--- src/rtl/cpu_types_pkg.sv ---
// Shared types for the dual-core memory bus: RAM status, bus controller states,
// arbitration class and core count.
package cpu_types_pkg;

    localparam int CPUS = 2;

    typedef enum logic [1:0] {
        FREE   = 2'd0,
        BUSY   = 2'd1,
        ACCESS = 2'd2,
        ERROR  = 2'd3
    } ramstate_t;

    typedef enum logic [2:0] {
        IDLE    = 3'd0,
        IFETCH  = 3'd1,
        WB      = 3'd2,
        SNOOP   = 3'd3,
        FWD     = 3'd4,
        RAMRD   = 3'd5,
        UPGRADE = 3'd6
    } bus_state_t;

    typedef enum logic [1:0] {
        CLS_NONE   = 2'd0,
        CLS_DCACHE = 2'd1,
        CLS_ICACHE = 2'd2
    } req_cls_t;

endpackage

--- src/rtl/bus_rr_arbiter.sv ---
// Combinational grant: dcache class beats icache class; dcache ties follow
// the round-robin pointer, icache ties always go to core 0.
module bus_rr_arbiter
    import cpu_types_pkg::*;
(
    input  logic [CPUS-1:0] dreq_i,
    input  logic [CPUS-1:0] ireq_i,
    input  logic            rr_ptr_i,
    output logic            gnt_idx_o,
    output req_cls_t        gnt_cls_o
);

    always_comb begin
        gnt_cls_o = CLS_NONE;
        gnt_idx_o = 1'b0;
        if (|dreq_i) begin
            gnt_cls_o = CLS_DCACHE;
            gnt_idx_o = dreq_i[rr_ptr_i] ? rr_ptr_i : ~rr_ptr_i;
        end else if (|ireq_i) begin
            gnt_cls_o = CLS_ICACHE;
            gnt_idx_o = ~ireq_i[0];
        end
    end

endmodule

--- src/rtl/coherence_bus_ctrl.sv ---
// Arbitrates two dcaches and two icaches onto one RAM port, runs the snoop
// handshake and cache-to-cache forwarding; completes as soon as RAM reports ACCESS.
module coherence_bus_ctrl
    import cpu_types_pkg::*;
#(
    parameter int RAM_LAT = 2
) (
    input  logic                  CLK,
    input  logic                  RST,
    input  logic [1:0]            iREN,
    input  logic [1:0][31:0]      iaddr,
    output logic [1:0]            iwait,
    output logic [1:0][31:0]      iload,
    input  logic [1:0]            dREN,
    input  logic [1:0]            dWEN,
    input  logic [1:0][31:0]      daddr,
    input  logic [1:0][31:0]      dstore,
    input  logic [1:0]            ccwrite,
    output logic [1:0]            dwait,
    output logic [1:0][31:0]      dload,
    output logic [1:0]            ccwait,
    output logic [1:0]            ccinv,
    output logic [1:0][31:0]      ccsnoopaddr,
    output logic                  ramREN,
    output logic                  ramWEN,
    output logic [31:0]           ramaddr,
    output logic [31:0]           ramstore,
    input  logic [31:0]           ramload,
    input  ramstate_t             ramstate
);

    if (RAM_LAT < 1) begin : g_bad_ram_lat
        $error("RAM_LAT must be at least 1");
    end

    bus_state_t  state_q, state_d, cur_st;
    logic        rr_q, rr_d;
    logic        req_q, req_d;
    logic [31:0] fwd_q, fwd_d;
    logic        oth, ram_done, gnt_idx;
    req_cls_t    gnt_cls;

    bus_rr_arbiter u_arb (
        .dreq_i    (dREN | dWEN | ccwrite),
        .ireq_i    (iREN),
        .rr_ptr_i  (rr_q),
        .gnt_idx_o (gnt_idx),
        .gnt_cls_o (gnt_cls)
    );

    // Decoding from IDLE while RST is high suppresses any completion pulse in that cycle.
    assign cur_st   = RST ? IDLE : state_q;
    assign oth      = ~req_q;
    assign ram_done = (ramstate == ACCESS);

    always_comb begin
        state_d     = state_q;
        rr_d        = rr_q;
        req_d       = req_q;
        fwd_d       = fwd_q;
        iwait       = '1;
        iload       = '0;
        dwait       = '1;
        dload       = '0;
        ccwait      = '0;
        ccinv       = '0;
        ccsnoopaddr = '0;
        ramREN      = 1'b0;
        ramWEN      = 1'b0;
        ramaddr     = '0;
        ramstore    = '0;
        case (cur_st)
            IDLE: begin
                req_d = gnt_idx;
                if (gnt_cls == CLS_ICACHE) begin
                    state_d = IFETCH;
                end else if (gnt_cls == CLS_DCACHE) begin
                    rr_d = ~gnt_idx;
                    if (dWEN[gnt_idx])      state_d = WB;
                    else if (dREN[gnt_idx]) state_d = SNOOP;
                    else                    state_d = UPGRADE;
                end
            end
            IFETCH: begin
                ramREN  = 1'b1;
                ramaddr = iaddr[req_q];
                if (ram_done) begin
                    iwait[req_q] = 1'b0;
                    iload[req_q] = ramload;
                    state_d      = IDLE;
                end
            end
            WB: begin
                ramWEN   = 1'b1;
                ramaddr  = daddr[req_q];
                ramstore = dstore[req_q];
                if (ram_done) begin
                    dwait[req_q] = 1'b0;
                    state_d      = IDLE;
                end
            end
            SNOOP: begin
                ccwait[oth]      = 1'b1;
                ccinv[oth]       = ccwrite[req_q];
                ccsnoopaddr[oth] = daddr[req_q];
                if (ccwrite[oth]) begin
                    fwd_d   = dstore[oth];
                    state_d = FWD;
                end else begin
                    state_d = RAMRD;
                end
            end
            FWD: begin
                // Owner's Modified copy goes to RAM and the requester together.
                ramWEN   = 1'b1;
                ramaddr  = daddr[req_q];
                ramstore = fwd_q;
                if (ram_done) begin
                    dwait[req_q] = 1'b0;
                    dload[req_q] = fwd_q;
                    state_d      = IDLE;
                end
            end
            RAMRD: begin
                ramREN  = 1'b1;
                ramaddr = daddr[req_q];
                if (ram_done) begin
                    dwait[req_q] = 1'b0;
                    dload[req_q] = ramload;
                    state_d      = IDLE;
                end
            end
            UPGRADE: begin
                ccwait[oth]      = 1'b1;
                ccinv[oth]       = 1'b1;
                ccsnoopaddr[oth] = daddr[req_q];
                dwait[req_q]     = 1'b0;
                state_d          = IDLE;
            end
            default: state_d = IDLE;
        endcase
    end

    always_ff @(posedge CLK) begin
        if (RST) begin
            state_q <= IDLE;
            rr_q    <= 1'b0;
            req_q   <= 1'b0;
            fwd_q   <= '0;
        end else begin
            state_q <= state_d;
            rr_q    <= rr_d;
            req_q   <= req_d;
            fwd_q   <= fwd_d;
        end
    end

endmodule
--- config.mk ---
export PLATFORM = ihp-sg13g2
export DESIGN_NAME = coherence_bus_ctrl
export DESIGN_NICKNAME = d
export VERILOG_FILES = /design/src/rtl/cpu_types_pkg.sv /design/src/rtl/bus_rr_arbiter.sv /design/src/rtl/coherence_bus_ctrl.sv
export SDC_FILE = /design/constraint.sdc
export NUM_CORES = 1
export LEC_CHECK = 0
export BUFFER_PORTS_ARGS = -buffer_cell sg13g2_buf_2
export CORE_MARGIN = 35
export CORE_UTILIZATION = 47
export DETAILED_ROUTE_END_ITERATION = 16
export PLACE_DENSITY_LB_ADDON = 0.15
export SYNTH_ARGS = -nofsm -noshare
export SYNTH_HDL_FRONTEND = slang
export SYNTH_HIERARCHICAL = 1
export SYNTH_SLANG_ARGS = --single-unit
--- constraint.sdc ---
create_clock -name CLK -period 2.4 [get_ports CLK]
set_input_delay 0.36 -clock CLK [delete_from_list [all_inputs] [get_ports CLK]]
set_output_delay 0.36 -clock CLK [all_outputs]
set_load 0.01 [all_outputs]
==> results.py, run 1 <==
metrics = {
    "hold_path": {
        "hold_end": "fwd_q[10]",
        "hold_depth": 2,
        "hold_class": "reg -> reg",
        "worstHoldStart": "fwd_q[10]",
    },
    "logic_synthesis": {
        "netlist_area_um2": 9870,
        "synthCells": 948,
        "synth_top_area_frac": 0.184,
        "avgSynthCellArea_um2": 10.4,
        "ys_types": 32,
        "ys_warn_count": 4,
        "ys_ff_latch": 37,
        "yosysTopAreaCell": "dfrbpq_1",
        "synth_most_common_cell": "nor2_1",
        "synth_area_leaders": "dfrbpq_1, and2_1, a21oi_1",
        "synth_commonest_cells": "nor2_1, and2_1, a21oi_1, nand2_1, o21ai_1",
        "synth_ff_type": "dfrbpq_1",
        "ys_seq_area_frac": 0.184,
    },
    "worst_setup_path": {
        "cp.arrival_ns": 1.74,
        "crit_type": "reg -> out",
        "cp.required_ns": 2.04,
        "start_kind": "flop",
        "critPathCaptureType": "primary output",
        "reg2reg_from": "req_q",
        "reg2reg_to": "fwd_q[22]",
        "worstRegToRegCells": 10,
        "r2r_slack_ns": 0.81,
        "crit_fanout": 8,
    },
    "clock_tree": {
        "cts_tree": "done",
        "postCtsSetupRepairBufs": 0,
        "cts_root_buf": "buf_8",
        "cts_inserted_buffers": 9,
        "cts.path.max_buffers": 2,
        "cts.htree.levels": 3,
        "cts_hold_buf": 0,
        "clk_latency_ns": 0.17,
        "clock_sinks": 37,
        "clk_pin_slew_ns": 0.03,
        "ctsResizeCount": 0,
    },
    "routing": {
        "drc": 0,
        "routedWlPerCell_um": 32.8,
        "viasPerCell": 5.60,
        "drt_iter0_markers": 816,
        "vias": 8579,
        "wirelength_mm": 50.2,
        "first_pass_iters": 4,
        "ant_nets": 0,
    },
    "timing": {
        "fanout_violations": 0,
        "tightest_slew_ns": 0.404,
        "hold-worst-slack_ns": 0.324,
        "fmax_ghz": 0.476,
        "finalCriticalPeriod_ns": 2.10,
        "finalSetupTns_ns": 0,
        "finalCritPeriodShare": 0.875,
        "hold_viol_final": 0,
        "setup_viol": 0,
        "slew_headroom": 0.839,
        "grt_setup_unrepaired": "no",
        "skew_ns": 0.00190,
        "setup_slack_ns": 0.300,
        "finalMaxSlewViolations": 0,
    },
    "placed_design": {
        "port_buffers": 501,
        "dp_slack_ns": 0.502,
        "hpwl_mm": 45.4,
        "globalplace.congestion": 0.653,
    },
    "floorplanning": {
        "taps": 0,
        "fp.dieW_um": 215,
        "rows": 37,
        "die_area_um2": 46200,
        "pin_count": 502,
        "coreArea_um2": 20200,
        "start_util": 0.488,
        "die_h_um": 215,
    },
    "power_and_ir_drop": {
        "leakagePower_uw": 0.419,
        "finalPower_uw": 2170,
        "vdd_drop_max_mv": 3.85,
        "pwr_density_cell_nw_per_um2": 147,
    },
    "final_layout": {
        "drive_gt1_frac": 0.347,
        "synthToLayoutAreaGrowth_pct": 49.4,
        "final_nets": 1766,
        "diodes": 0,
        "post-route-util": 0.730,
    },
    "grt": {
        "grt.metal4_usage": 0.00133,
        "grtUsagemetal2": 0.338,
        "grt_max_degree": 9,
        "track_usage": 0.135,
        "grt-busiest-layer": "Metal2",
        "grt_pass1_wl_mm": 66.4,
        "grt_antenna_before_repair": 0,
        "metal3_usage": 0.213,
        "grt_pass1_vias": 7914,
        "overflow": 0,
    },
    "flow_run": {
        "cap_violations": 0,
    },
    "status": {
        "outcome": "completed",
    },
}
power by group:
part	internal [uW]	switching, uW	total (uW)
clock network	279	174	453
logic	352	497	849
registers	860	13.0	873
worst max path at each step:
stage	slack, ns	to	cells past startpoint	from
6_report	0.30	ramaddr[2]	8	state_q[0]
5_1_grt	0.21	iload[55]	8	state_q[0]
4_1_cts	0.32	iload[49]	8	state_q[0]
3_5_place_dp	0.50	iload[49]	8	ramstate[1]
3_3_place_gp	0.56	ramaddr[2]	8	RST
2_1_floorplan	0.95	dload[10]	8	RST
layer usage:
metal | wire length (um) | vias to the layer above
Metal3 | 22100 | 331
Metal1 | - | 4256
Metal2 | 26000 | 3990
Metal4 | 2140 | 2
Metal5 | 35 | -
area by class of cell:
class / count / area (um^2)
Sequential cell: 37 / 1810
Clock inverter: 3 / 16.3
Inverter: 38 / 212
Tie cell: 37 / 269
Multi-Input combinational cell: 779 / 6740
Fill cell: 1152 / 5460
Timing Repair Buffer: 628 / 5490
Clock buffer: 9 / 212
cell families after synthesis:
logic type,Yosys count,share of synthesized area
buffers and inverters,131,0.133
xor gates and xnor gates,1,0.00147
AOI/OAI and AO/OA,274,0.259
DFF,37,0.184
other,1,0.000735
muxes,3,0.00552
and+or+nand+nor,501,0.416
registers in the layout (all words and copies together), names as in the netlist:
| name | flops |
|---|---|
| rr_q | 1 |
| req_q | 1 |
| fwd_q | 32 |
| state_q | 3 |
per-stage QoR:
step / area (um^2) / std cells
global route: 14800 / 1531
global placement: 14500 / 1519
finish: 14800 / 1531
floorplan: 10100 / 984
CTS: 14800 / 1531
detailed placement: 14500 / 1519
placed cells by master (no fill, tap or decap):
| master | instances |
|---|---|
| nor2_1 | 168 |
| buf_1 | 118 |
| nor2b_2 | 3 |
| xnor2_1 | 1 |
| nor2b_1 | 6 |
| a22oi_1 | 34 |
| and2_1 | 162 |
| buf_4 | 2 |
| or4_1 | 1 |
| or3_1 | 3 |
| nor3_2 | 1 |
| inv_4 | 1 |
| a221oi_1 | 2 |
| dfrbpq_1 | 37 |
| nand2b_1 | 4 |
| nand2_1 | 105 |
| nor4_1 | 1 |
| nor2_2 | 6 |
| a21o_1 | 1 |
| nor3_1 | 36 |
| mux2_1 | 3 |
| a21oi_1 | 135 |
| nand2_2 | 1 |
| or2_1 | 2 |
| nand3_1 | 1 |
| buf_2 | 508 |
| inv_1 | 40 |
| tiehi | 37 |
| nand2b_2 | 1 |
| buf_8 | 9 |
| o21ai_1 | 102 |
critical path, stage by stage, from the launching register on:
cell	delay [ns]
dfrbpq_1	0.18
buf_1	0.18
nor2b_2	0.21
nand2_2	0.18
buf_1	0.20
buf_1	0.19
buf_1	0.17
o21ai_1	0.14
buf_2	0.13
Power figures use the tool's default switching activity.
==> run 2, diff against run 1 <==
--- a/config.mk
+++ b/config.mk
@@ -5,7 +5,7 @@
 export SDC_FILE = /design/constraint.sdc
 export NUM_CORES = 1
 export LEC_CHECK = 0
-export BUFFER_PORTS_ARGS = -buffer_cell sg13g2_buf_2
+export BUFFER_PORTS_ARGS = -buffer_cell sg13g2_buf_4
 export CORE_MARGIN = 35
 export CORE_UTILIZATION = 47
 export DETAILED_ROUTE_END_ITERATION = 16
==> constraint.sdc (replaced) <==
create_clock -name CLK -period 2.4 [get_ports CLK]
set_input_delay 0.24 -clock CLK [delete_from_list [all_inputs] [get_ports CLK]]
set_output_delay 0.24 -clock CLK [all_outputs]
set_load 0.01 [all_outputs]
==> results.py, run 2 (synthesis results as in run 1) <==
metrics = {
    "status": {
        "outcome": "completed",
    },
    "power_and_ir_drop": {
        "combinationalPowerShare": 0.432,
        "power_frac_seq": 0.373,
        "swShare": 0.305,
        "pwr_density_cell_nw_per_um2": 134,
        "power.share.clock": 0.195,
        "switchingPower_uw": 715,
        "vdd_drop_max_mv": 3.72,
        "internal_power_uw": 1630,
        "leakagePower_uw": 0.361,
    },
    "grt": {
        "overflow": 0,
        "grtUsagemetal2": 0.374,
        "grt.metal4_usage": 0.0140,
        "track_usage": 0.150,
        "grt-busiest-layer": "Metal2",
        "grt_pass1_vias": 8392,
        "grt_pass1_wl_mm": 73.5,
        "grt_max_degree": 9,
        "grt_antenna_before_repair": 0,
        "metal3_usage": 0.228,
    },
    "final_layout": {
        "drive_gt1_frac": 0.342,
        "diodes": 0,
        "top_regs": "fwd_q x32, state_q x3",
        "n_fill_cell": 800,
        "design_area_um2": 17400,
        "layout_common_cells": "buf_4, nor2_1, and2_1",
        "final_common_cell": "buf_4",
        "top_register": "fwd_q",
        "largest_register_ffs": 32,
        "final_nets": 1765,
        "synthToLayoutAreaGrowth_pct": 76.7,
    },
    "flow_run": {
        "cap_violations": 0,
    },
    "floorplanning": {
        "fp.dieW_um": 215,
        "start_util": 0.488,
        "die_h_um": 215,
        "die_area_um2": 46200,
        "taps": 0,
        "pin_count": 502,
        "coreArea_um2": 20200,
        "rows": 37,
    },
    "timing": {
        "skew_ns": 0.00407,
        "setup_viol": 0,
        "grt_setup_unrepaired": "no",
        "fmax_ghz": 0.500,
        "slew_headroom": 0.783,
        "tightest_slew_ns": 0.544,
        "finalCriticalPeriod_ns": 2.00,
        "finalCritPeriodShare": 0.833,
        "fanout_violations": 0,
        "hold_viol_final": 0,
        "finalSetupTns_ns": 0,
        "finalMaxSlewViolations": 0,
    },
    "routing": {
        "routedWlPerCell_um": 36.0,
        "vias": 8950,
        "viasPerCell": 5.85,
        "first_pass_iters": 5,
        "drt_iter0_markers": 993,
        "drc": 0,
        "wirelength_mm": 55.1,
        "ant_nets": 0,
    },
    "clock_tree": {
        "clk_latency_ns": 0.18,
        "cts_tree": "done",
        "clock_sinks": 37,
        "cts_inserted_buffers": 9,
        "cts.path.max_buffers": 2,
        "ctsResizeCount": 0,
        "cts.htree.levels": 3,
        "clk_pin_slew_ns": 0.03,
        "cts_hold_buf": 0,
        "cts_root_buf": "buf_8",
        "postCtsSetupRepairBufs": 0,
    },
    "worst_setup_path": {
        "start_kind": "flop",
        "cp.arrival_ns": 1.76,
        "cp.required_ns": 2.16,
        "crit_type": "reg -> out",
        "crit_fanout": 8,
        "critPathCaptureType": "primary output",
    },
    "placed_design": {
        "hpwl_mm": 49.7,
        "port_buffers": 501,
        "place_area_um2": 17200,
        "globalplace.congestion": 0.650,
    },
    "hold_path": {
        "hold_class": "reg -> reg",
    },
}
## run 2: changes by cell type in the layout (fill, tap and decap cells not counted), sizes merged
cell	before	now
buf	637	636
## run 2: through the flow
step	total power, uW	worst slack, ns	util	cells	hold WS [ns]
6_report	2340	0.401	0.863	1530	0.324
5_1_grt	2440	0.280	0.863	1530	0.323
4_1_cts	2330	0.397	0.863	1530	0.326
3_5_place_dp	1870	0.611	0.852	1518	0.319
3_3_place_gp	1840	0.658	0.852	1518	0.303
2_1_floorplan	1350	1.19	-	984	0.286
## run 2: area by class of cell
cell class / count / area [um^2] / share of cell area
timing repair buffer: 627 / 8190 / 0.469
multi-input combinational: 779 / 6740 / 0.386
sequential: 37 / 1810 / 0.104
tie: 37 / 269 / 0.0154
clock buffer: 9 / 212 / 0.0122
inverter: 38 / 212 / 0.0122
clock inverter: 3 / 16.3 / 0.000936
## run 2: power by group through the flow
stage                     registers [uW]  logic, uW  clock network, uW
after floorplan                      873        480                  0
after global placement               879        963                  0
after detailed placement             880        995                  0
after CTS                            872       1000                457
after global routing                 873       1090                480
final                                873       1010                457
## run 2: per-layer routing
metal / vias to the layer above / routed length, um
Metal4: 2 / 3680
Metal3: 476 / 23800
Metal5: - / 49
Metal2: 4221 / 27600
Metal1: 4251 / -
## run 2: worst paths after layout
path                    from        endpoint  slack [ns]  cells after the start
setup / recovery  state_q[2]  ccsnoopaddr[8]        0.40                      7
hold / removal     fwd_q[28]       fwd_q[28]        0.32                      2
setup reg to reg  state_q[1]       fwd_q[12]        0.74                      8
hold reg to reg    fwd_q[28]       fwd_q[28]        0.32                      2
## run 2: critical path, stage by stage (launching register included)
cell,delay (ns)
dfrbpq_1,0.22
buf_1,0.18
nor2b_2,0.09
o21ai_1,0.45
buf_1,0.27
buf_1,0.20
nor2_1,0.08
buf_4,0.09
==> run 3, diff against run 2 <==
--- a/config.mk
+++ b/config.mk
@@ -7,7 +7,7 @@
 export LEC_CHECK = 0
 export BUFFER_PORTS_ARGS = -buffer_cell sg13g2_buf_4
 export CORE_MARGIN = 35
-export CORE_UTILIZATION = 47
+export CORE_UTILIZATION = 43
 export DETAILED_ROUTE_END_ITERATION = 16
 export PLACE_DENSITY_LB_ADDON = 0.15
 export SYNTH_ARGS = -nofsm -noshare
==> constraint.sdc (replaced) <==
create_clock -name CLK -period 1.95 [get_ports CLK]
set_input_delay 0.195 -clock CLK [delete_from_list [all_inputs] [get_ports CLK]]
set_output_delay 0.195 -clock CLK [all_outputs]
set_load 0.01 [all_outputs]
==> results.py, run 3 (synthesis results as in run 1) <==
metrics = {
    "clock_tree": {
        "cts.path.max_buffers": 2,
        "clk_latency_ns": 0.17,
        "cts_tree": "done",
        "cts_hold_buf": 0,
        "clk_pin_slew_ns": 0.03,
        "cts_inserted_buffers": 9,
        "cts_root_buf": "buf_8",
        "postCtsSetupRepairBufs": 0,
        "ctsResizeCount": 0,
        "clock_sinks": 37,
        "cts.htree.levels": 3,
    },
    "floorplanning": {
        "pin_count": 502,
        "fp.dieW_um": 222,
        "die_h_um": 222,
        "rows": 39,
        "coreArea_um2": 22300,
        "start_util": 0.443,
        "die_area_um2": 49100,
        "taps": 0,
    },
    "timing": {
        "hold_viol_final": 0,
        "slew_headroom": 0.899,
        "finalSetupTns_ns": 0,
        "finalCritPeriodShare": 0.930,
        "fmax_ghz": 0.552,
        "setup_slack_ns": 0.137,
        "finalCriticalPeriod_ns": 1.81,
        "grt_setup_unrepaired": "no",
        "setup_viol": 0,
        "finalMaxSlewViolations": 0,
        "tightest_slew_ns": 0.254,
        "skew_ns": 0.00303,
        "fanout_violations": 0,
    },
    "final_layout": {
        "top_register": "fwd_q",
        "final_cells": 1535,
        "top_regs": "fwd_q x32, state_q x3",
        "final_nets": 1770,
        "seqCellArea_um2": 1810,
        "n_fill_cell": 1114,
        "multi_input_area_um2": 6740,
        "largest_register_ffs": 32,
        "drive_gt1_frac": 0.342,
        "diodes": 0,
        "synthToLayoutAreaGrowth_pct": 77.1,
        "design_area_um2": 17500,
        "layout_common_cells": "buf_4, nor2_1, and2_1",
        "final_common_cell": "buf_4",
    },
    "routing": {
        "routedWlPerCell_um": 33.6,
        "ant_nets": 0,
        "wirelength_mm": 51.5,
        "vias": 8500,
        "drt_iter0_markers": 703,
        "viasPerCell": 5.54,
        "first_pass_iters": 5,
        "drc": 0,
    },
    "grt": {
        "grt_pass1_wl_mm": 69.2,
        "track_usage": 0.132,
        "overflow": 0,
        "grt_antenna_before_repair": 0,
        "grt_pass1_vias": 8212,
        "grt_max_degree": 9,
    },
    "worst_setup_path": {
        "start_kind": "flop",
        "crit_type": "reg -> out",
        "critPathCaptureType": "primary output",
        "cp.arrival_ns": 1.62,
        "crit_fanout": 8,
        "cp.required_ns": 1.75,
    },
    "power_and_ir_drop": {
        "vdd_drop_max_mv": 6.84,
        "pwr_density_cell_nw_per_um2": 163,
        "finalPower_uw": 2860,
        "leakagePower_uw": 0.458,
    },
    "hold_path": {
        "hold_class": "in -> reg",
    },
    "placed_design": {
        "port_buffers": 501,
        "dp_slack_ns": 0.378,
        "globalplace.congestion": 0.645,
        "dp_cells": 1523,
        "place_area_um2": 17300,
        "hpwl_mm": 47.3,
    },
    "flow_run": {
        "cap_violations": 0,
    },
    "status": {
        "outcome": "completed",
    },
}
==> run 3: where the power goes <==
part	internal (uW)	total, uW	switching (uW)
Combinational	604	1220	618
Clock	343	561	218
Sequential	1060	1070	15.5
Total	2010	2860	851
==> run 3: per-stage QoR <==
| step | util | hold WS, ns |
|---|---|---|
| 2_1_floorplan | - | 0.286 |
| 3_3_place_gp | 0.774 | 0.310 |
| 3_5_place_dp | 0.774 | 0.313 |
| 4_1_cts | 0.784 | 0.279 |
| 5_1_grt | 0.784 | 0.287 |
| 6_report | 0.784 | 0.289 |
==> run 3: final timing paths <==
check / startpoint / cells past startpoint / endpoint / slack, ns
setup / recovery: state_q[0] / 8 / dload[14] / 0.14
hold / removal: dstore[41] / 5 / fwd_q[9] / 0.29
setup reg to reg: req_q / 9 / fwd_q[21] / 0.38
hold reg to reg: fwd_q[7] / 2 / fwd_q[7] / 0.32
==> run 3: cell type report <==
type,count,share of cell area
Inverter,38,0.0121
Clock buffer,9,0.0121
Sequential cell,37,0.104
Clock inverter,3,0.000934
Timing Repair Buffer,632,0.471
Multi-Input combinational cell,779,0.385
Tie cell,37,0.0154
==> run 3: worst max-delay path: stages, from the launching register on <==
cell      delay (ns)
dfrbpq_1        0.21
buf_1           0.17
inv_1           0.11
nor2_2          0.10
and2_1          0.27
buf_1           0.24
a22oi_1         0.12
nor2_1          0.11
buf_4           0.12
==> run 3: layer usage <==
layer   routed length (um)  GRT usage
Metal5                   2          0
Metal4                2370    0.00834
Metal3               22900      0.209
Metal2               26300      0.323
